File: config.mk
export PLATFORM = ihp-sg13g2
export DESIGN_NAME = csa_resolve_adder
export DESIGN_NICKNAME = d
export VERILOG_FILES = /design/src/rtl/csa_resolve_adder.sv
export SDC_FILE = /design/constraint.sdc
export NUM_CORES = 1
export LEC_CHECK = 0
export BUFFER_PORTS_ARGS = -buffer_cell sg13g2_buf_4
export CAP_MARGIN = 20
export CORE_MARGIN = 20
export CORE_UTILIZATION = 42
export CTS_CLUSTER_DIAMETER = 150
export DETAILED_ROUTE_END_ITERATION = 10
export GPL_TIMING_DRIVEN = 0
export PLACE_DENSITY = 0.65
export SLEW_MARGIN = 20
export SYNTH_ARGS = -nofsm -noshare
export SYNTH_HDL_FRONTEND = slang
export SYNTH_SLANG_ARGS = --single-unit
File: constraint.sdc
create_clock -name clock -period 2.86 [get_ports clock]
set_clock_uncertainty 0.05 [all_clocks]
set_input_delay 0.429 -clock clock [delete_from_list [all_inputs] [get_ports clock]]
set_output_delay 0.429 -clock clock [all_outputs]
set_load 0.02 [all_outputs]
File: src/rtl/csa_resolve_adder.sv
// Two-stage pipelined resolver for the carry/sum pair produced by a 4:2 compressor.
// Stage 1 adds the low LO_WIDTH bits and registers the carry-out together with the
// untouched upper halves. Stage 2 adds the upper halves plus that carry. Both stages
// use a valid/ready handshake, so the pipeline holds up to two entries and sustains
// one result per cycle while the consumer keeps out_ready high.
module csa_resolve_adder #(
  parameter int unsigned OP_WIDTH = 32,
  // Legal range is 1..OP_WIDTH, which keeps the upper slice at least one bit wide.
  parameter int unsigned LO_WIDTH = 16
) (
  input  logic                  clock,
  input  logic                  reset,
  input  logic                  in_valid,
  output logic                  in_ready,
  input  logic [OP_WIDTH:0]     in_c,
  input  logic [OP_WIDTH:0]     in_s,
  output logic                  out_valid,
  input  logic                  out_ready,
  output logic [OP_WIDTH+1:0]   out_sum,
  output logic                  busy
);

  localparam int unsigned HiWidth = OP_WIDTH + 1 - LO_WIDTH;

  // Stage 1 state
  logic                s1_valid_q, s1_valid_d;
  logic [LO_WIDTH-1:0] s1_lo_q, s1_lo_d;
  logic                s1_cy_q, s1_cy_d;
  logic [HiWidth-1:0]  s1_c_hi_q, s1_c_hi_d;
  logic [HiWidth-1:0]  s1_s_hi_q, s1_s_hi_d;

  // Stage 2 state
  logic                s2_valid_q, s2_valid_d;
  logic [OP_WIDTH+1:0] s2_sum_q, s2_sum_d;

  // Handshake terms
  logic s2_free;
  logic s1_adv;
  logic in_fire;

  // Datapath intermediates
  logic [LO_WIDTH:0]   lo_add;
  logic [HiWidth:0]    hi_add;

  // Flow control: stage 2 frees up when empty or draining; stage 1 moves into it.
  always_comb begin
    s2_free  = !s2_valid_q || out_ready;
    s1_adv   = s1_valid_q && s2_free;
    in_ready = !s1_valid_q || s2_free;
    in_fire  = in_valid && in_ready;
  end

  // Low-half add; the extra MSB is the carry handed to stage 2.
  always_comb begin
    lo_add = {1'b0, in_c[LO_WIDTH-1:0]} + {1'b0, in_s[LO_WIDTH-1:0]};
  end

  // High-half add, one bit wider than the slices so the final carry-out is kept.
  always_comb begin
    hi_add = {1'b0, s1_c_hi_q} + {1'b0, s1_s_hi_q} + {{HiWidth{1'b0}}, s1_cy_q};
  end

  // Stage 1 next state: load on accept, empty when it advances without a refill.
  always_comb begin
    s1_valid_d = s1_valid_q;
    s1_lo_d    = s1_lo_q;
    s1_cy_d    = s1_cy_q;
    s1_c_hi_d  = s1_c_hi_q;
    s1_s_hi_d  = s1_s_hi_q;
    if (in_fire) begin
      s1_valid_d = 1'b1;
      s1_lo_d    = lo_add[LO_WIDTH-1:0];
      s1_cy_d    = lo_add[LO_WIDTH];
      s1_c_hi_d  = in_c[OP_WIDTH:LO_WIDTH];
      s1_s_hi_d  = in_s[OP_WIDTH:LO_WIDTH];
    end else if (s1_adv) begin
      s1_valid_d = 1'b0;
    end
  end

  // Stage 2 next state: load when stage 1 advances, empty on a drain without refill.
  always_comb begin
    s2_valid_d = s2_valid_q;
    s2_sum_d   = s2_sum_q;
    if (s1_adv) begin
      s2_valid_d = 1'b1;
      s2_sum_d   = {hi_add, s1_lo_q};
    end else if (out_ready) begin
      s2_valid_d = 1'b0;
    end
  end

  // Stage 1 registers; data only changes on its load enable.
  always_ff @(posedge clock or posedge reset) begin
    if (reset) begin
      s1_valid_q <= 1'b0;
      s1_lo_q    <= '0;
      s1_cy_q    <= 1'b0;
      s1_c_hi_q  <= '0;
      s1_s_hi_q  <= '0;
    end else begin
      s1_valid_q <= s1_valid_d;
      s1_lo_q    <= s1_lo_d;
      s1_cy_q    <= s1_cy_d;
      s1_c_hi_q  <= s1_c_hi_d;
      s1_s_hi_q  <= s1_s_hi_d;
    end
  end

  // Stage 2 registers drive the outputs directly.
  always_ff @(posedge clock or posedge reset) begin
    if (reset) begin
      s2_valid_q <= 1'b0;
      s2_sum_q   <= '0;
    end else begin
      s2_valid_q <= s2_valid_d;
      s2_sum_q   <= s2_sum_d;
    end
  end

  // Registered outputs plus occupancy flag.
  always_comb begin
    out_valid = s2_valid_q;
    out_sum   = s2_sum_q;
    busy      = s1_valid_q || s2_valid_q;
  end

endmodule

==> impl_metrics.json, run 1 <==
{
  "status": "complete, but fails checks",
  "violations": "max-fanout violations",
  "design.die.area_sq_um": 33700,
  "finalSetupTns_ns": 0,
  "coreArea_sq_um": 20000,
  "slew_headroom_pct": 87.1,
  "drc_errors": 0,
  "synthDominantCellAreaShare_pct": 49.3,
  "p_leak_nw": 640,
  "cts.sinks": 87,
  "drv_fanout": 1,
  "vias": 3754,
  "sequentialPowerShare_pct": 49.2,
  "gp_congestion": 0.536,
  "antenna_found_initial": 0,
  "avgViaCountPerCell": 5.87,
  "initial_utilization_pct": 43.2,
  "post-dp-hpwl_um": 13700,
  "fp.dieH_um": 183,
  "grt_pass1_vias": 4069,
  "grt_pass1_wl_um": 26400,
  "finalHoldViolCount": 0,
  "fin_crit_ns": 1.97,
  "cts_made_buffers": 17,
  "grt_overflow_total": 0,
  "cp.arrival_ns": 2.08,
  "dp.cells": 614,
  "cts_setup_buffers": 0,
  "ioPinCount": 107,
  "synth_fp_nets": 553,
  "worst_pin_slew_ns": 0.324,
  "finalMaxSlewViolations": 0,
  "diodes": 0,
  "worst_ep_required_time_ns": 2.97,
  "cp_max_fo": 4,
  "cts.clk_slew.worst_paths_ns": 0.03,
  "fp.dieW_um": 183,
  "synth_area_leader_cell": "dfrbpq_1",
  "fill_cells": 1079,
  "dr.pass1.iters": 4,
  "yosys_warnings": 1,
  "setup_viol": 0,
  "cts_buffer_depth": 2,
  "cts_tree": "done",
  "critical_path_class": "flip-flop to flip-flop",
  "cts_resized": 0,
  "peakVddDrop_mv": 14.0,
  "finalWirelength_um": 16800,
  "ys_ff_latch": 87,
  "syn-instance-count": 483,
  "finalCritPeriodShare_pct": 68.9,
  "grt_max_degree": 17,
  "syn_to_final_growth_pct": 28.9,
  "drtAntennaViolNets": 0,
  "drive_above_1_share_pct": 20.9,
  "layout.nets": 703,
  "drt_iter0_markers": 163,
  "fin_cells": 640,
  "combPwrFrac_pct": 22.9,
  "synth_area_sq_um": 8650,
  "p_clk_share_pct": 27.8,
  "final_common_cell": "buf_4",
  "core.rowCount": 37,
  "power.density_nw_per_um2": 397,
  "synth_cell_types": 32,
  "hold_path.class": "flip-flop to flip-flop",
  "hold_ws_ns": 0.231,
  "cts_hold_buffers": 0,
  "start_kind": "flip-flop",
  "drv_cap": 0,
  "final_cell_mix": "buf_4, dfrbpq_1, nand2_1",
  "max_freq_mhz": 507,
  "clk_latency_ns": 0.29,
  "tap_cells": 0,
  "power.switching_w": 0.00100,
  "synth_area_per_cell_sq_um": 17.9,
  "io_buffers": 103,
  "cp-end-kind": "flip-flop",
  "seq_area_frac_synth_pct": 49.3,
  "wire_per_inst_um": 26.3,
  "rsz0062_at_grt": "false",
  "track_usage_pct": 6.89,
  "switching_share_pct": 22.7,
  "synth_top_cells_by_area": "dfrbpq_1, mux2_1, xnor2_1",
  "p_int_w": 0.00342,
  "htreeDepth": 4,
  "clockRootBuffer": "buf_8"
}
[per-stage QoR]
step / power [W] / setup WS [ns] / cell area [sq um] / util [%]
finish: 0.00443 / 0.888 / 11100 / 55.7
global route: 0.00462 / 0.602 / 11100 / 55.7
CTS: 0.00447 / 0.923 / 11100 / 55.7
detailed placement: 0.00323 / 0.736 / 10300 / 51.7
global placement: 0.00320 / 0.0108 / 10100 / 50.7
floorplan: 0.00278 / 0.668 / 8650 / -
[flip-flops by register name (all words and copies together), names as in the netlist]
name / flops
s1_s_hi_q: 17
s1_valid_q: 1
s1_lo_q: 16
s1_c_hi_q: 17
s1_cy_q: 1
out_sum: 34
out_valid: 1
[critical path, stage by stage, from the launching register on]
cell      delay [ns]
dfrbpq_1        0.22
a21oi_1         0.10
o21ai_1         0.20
nand4_1         0.32
a21oi_1         0.16
o21ai_1         0.11
nand4_1         0.07
nand4_1         0.17
a22oi_1         0.20
nor4_1          0.10
nor4_2          0.13
[Yosys cell counts]
cell      number
or2_2          2
nor4_1         2
buf_1         17
and3_1         2
nor3_2         1
a21oi_1       14
a21o_1         6
nor2b_1        1
a22oi_1        4
xor2_1        21
dfrbpq_1      87
or2_1          8
buf_4          2
nor2_1        34
inv_1          7
a221oi_1       6
mux2_2         1
or3_1          1
nand3_1        7
nand4_1        9
a21oi_2        1
buf_8          6
nand2_1       67
and2_1         7
and4_1         1
nand3b_1       1
xnor2_1       43
nor3_1         4
mux2_1        49
nand2b_1       9
nor4_2         1
o21ai_1       62
[kinds of logic after synthesis]
logic type      Yosys count  share of synthesized area (%)
mux                      50                           10.5
buf+inv                  32                           3.84
simple gates            157                           15.1
compound gates           93                           10.5
flops                    87                           49.3
xor+xnor                 64                           10.7
[path summary, 6_finish.rpt]
kind                                  start            to  slack (ns)  cells past startpoint
worst min register to register  out_sum[20]   out_sum[20]        0.23                      2
min in group asynchronous             reset  s1_s_hi_q[5]        0.50                      3
worst min-delay path            out_sum[20]   out_sum[20]        0.23                      2
worst max register to register      s1_cy_q   out_sum[33]        0.89                     10
worst max-delay path                s1_cy_q   out_sum[33]        0.89                     10
max in group asynchronous             reset    out_sum[7]        1.83                      5
[cell type report]
class / instances / area (sq um) / share of cell area [%]
clock inverter: 9 / 49.0 / 0.440
inverter: 7 / 38.1 / 0.342
multi-input combinational: 364 / 4050 / 36.4
buffer: 25 / 294 / 2.64
sequential: 87 / 4260 / 38.2
clock buffer: 17 / 749 / 6.72
timing repair buffer: 131 / 1700 / 15.2
[routing by layer]
metal	global-route usage [%]	vias to the layer above	wire, um
Metal3	11.2	52	7540
Metal4	0	0	197
Metal1	-	2025	-
Metal5	0	-	0
Metal2	17.0	1677	9080
[power groups by stage]
stage / combinational [W] / sequential (W) / clock (W)
3_3_place_gp: 0.00100 / 0.00220 / 0
4_1_cts: 0.00104 / 0.00218 / 0.00125
5_1_grt: 0.00111 / 0.00221 / 0.00130
2_1_floorplan: 0.000510 / 0.00227 / 0
6_report: 0.00102 / 0.00218 / 0.00123
3_5_place_dp: 0.00103 / 0.00219 / 0
(Power assumes the default switching activity.)
==> run 2, diff against run 1 <==
Clock period 2.86 ns to 1.91 ns, I/O delays scaled along.
==> impl_metrics.json, run 2 (same netlist as run 1, synthesis figures left out) <==
{
  "status": "complete, but fails checks",
  "violations": "max-fanout violations",
  "power.density_nw_per_um2": 593,
  "setup_viol": 0,
  "routed.top_layer": "Metal4",
  "wl_metal2_um": 9350,
  "post-dp-hpwl_um": 13800,
  "tap_cells": 0,
  "fin_cells": 647,
  "antenna_found_initial": 0,
  "grt_overflow_total": 0,
  "grt_pass1_wl_um": 26800,
  "max_freq_mhz": 558,
  "ioPinCount": 107,
  "hold_path.class": "input port to flip-flop",
  "core.rowCount": 37,
  "max_stage_delay_ns": 0.20,
  "hold_depth": 2,
  "wl_metal4_um": 351,
  "syn_to_final_growth_pct": 30.1,
  "crit_path_cell_trace": "a21oi_1, o21ai_1, nand4_1, buf_4, a21oi_2, o21ai_1, nand4_1, nand4_1, a22oi_1, buf_2, nor4_2, nor4_2",
  "diodes": 0,
  "grt_max_degree": 17,
  "avgViaCountPerCell": 5.87,
  "dp.cells": 615,
  "final_common_cell": "buf_4",
  "final_cell_mix": "buf_4, dfrbpq_1, nand2_1",
  "io_buffers": 103,
  "reg2regPathDepth": 12,
  "cts.sinks": 87,
  "fill_cells": 1070,
  "p_leak_nw": 639,
  "dr.pass1.iters": 4,
  "cts_hold_buffers": 0,
  "cp.arrival_ns": 1.91,
  "r2r_start": "s1_cy_q",
  "coreArea_sq_um": 20000,
  "gp_congestion": 0.538,
  "r2r-end": "out_sum[33]",
  "clk_latency_ns": 0.30,
  "cp_max_fo": 4,
  "cp-end-kind": "flip-flop",
  "grt_pass1_vias": 4017,
  "cts_tree": "done",
  "min_to": "s1_valid_q",
  "design.die.area_sq_um": 33700,
  "hold_ws_ns": 0.104,
  "finalMaxSlewViolations": 0,
  "drc_errors": 0,
  "drv_cap": 0,
  "clockRootBuffer": "buf_8",
  "drtAntennaViolNets": 0,
  "crit_top_cell": "nand4_1",
  "cp_slowest_cell": "dfrbpq_2",
  "critical_path_class": "flip-flop to flip-flop",
  "fp.dieW_um": 183,
  "fin_crit_ns": 1.79,
  "layout.nets": 710,
  "drive_above_1_share_pct": 22.7,
  "dr_wl_metal3_um": 7510,
  "drv_fanout": 1,
  "drt_iter0_markers": 157,
  "fp.dieH_um": 183,
  "largest_reg_flops": 34,
  "slew_headroom_pct": 88.4,
  "cts_made_buffers": 17,
  "cts_buffer_depth": 2,
  "cts.clk_slew.worst_paths_ns": 0.03,
  "finalHoldViolCount": 0,
  "initial_utilization_pct": 43.2,
  "worst_pin_slew_ns": 0.290,
  "r2r_setup_slack_ns": 0.12,
  "vias": 3799,
  "track_usage_pct": 7.09,
  "finalCritPeriodShare_pct": 93.8,
  "hp-start": "in_valid",
  "wire_per_inst_um": 26.6,
  "start_kind": "flip-flop",
  "htreeDepth": 4,
  "peakVddDrop_mv": 5.52,
  "worst_ep_required_time_ns": 2.02,
  "finalWirelength_um": 17200
}
==> run 2: cell count changes in the layout (fill, tap and decap cells not counted) <==
cell / before / now
buf_4: 105 / 106
nor4_1: 2 / 0
nor2_1: 34 / 33
inv_2: 0 / 1
buf_1: 45 / 49
a21oi_1: 14 / 12
dfrbpq_1: 87 / 83
buf_2: 0 / 2
nor2_2: 0 / 1
inv_1: 16 / 15
nor4_2: 1 / 3
a21oi_2: 1 / 3
dfrbpq_2: 0 / 4
==> run 2: worst max-delay path, delay by kind of cell, from the launching register on <==
family	cells	cell delay (ns)
simple gates	5	0.58
flops	1	0.20
compound gates	5	0.57
buf+inv	2	0.25
==> run 2: metal layers <==
layer,track usage [%],vias to the layer above
Metal1,-,2050
Metal3,11.0,61
Metal4,0.121,0
Metal5,0,-
Metal2,18.0,1688
==> run 2: per-stage QoR <==
step | total power, W | setup slack (ns) | area, sq um | TNS, ns | util (%)
3_5_place_dp | 0.00483 | -0.0944 | 10400 | -0.215 | 51.8
5_1_grt | 0.00697 | -0.0550 | 11300 | -0.0805 | 56.2
6_report | 0.00667 | 0.118 | 11300 | 0 | 56.2
4_1_cts | 0.00670 | 0.00318 | 11200 | 0 | 55.8
2_1_floorplan | 0.00416 | 0.208 | 8650 | 0 | -
3_3_place_gp | 0.00478 | -0.00655 | 10100 | -0.00655 | 50.7
==> run 2: area by class of cell <==
class | count | area, sq um | share of cell area, %
Sequential cell | 87 | 4270 | 37.9
Clock inverter | 9 | 49.0 | 0.435
Inverter | 7 | 39.9 | 0.355
Multi-Input combinational cell | 364 | 4090 | 36.3
Timing Repair Buffer | 138 | 1760 | 15.6
Buffer | 25 | 294 | 2.61
Clock buffer | 17 | 749 | 6.66
==> run 2: worst max path at each step <==
stage | start | end | slack, ns | cells after the start
floorplan | in_s[6] | s1_lo_q[14] | 0.21 | 12
global placement | in_s[0] | s1_lo_q[15] | -0.007 | 12
detailed placement | in_s[0] | s1_lo_q[15] | -0.09 | 12
CTS | s1_s_hi_q[3] | out_sum[33] | 0.003 | 10
global route | s1_c_hi_q[5] | out_sum[33] | -0.06 | 12
finish | s1_cy_q | out_sum[33] | 0.12 | 12
==> run 2: repair_timing <==
item	4_1_cts	5_1_grt
pin swaps	1	10
gates cloned	0	0
resized for setup	0	9
setup endpoints to repair	1	4
setup buffers	0	6
==> run 2: report_power, final <==
part	total, W	internal, W	switching (W)
Clock	0.00184	0.00127	0.000577
Sequential	0.00327	0.00307	0.000204
Combinational	0.00155	0.000813	0.000741
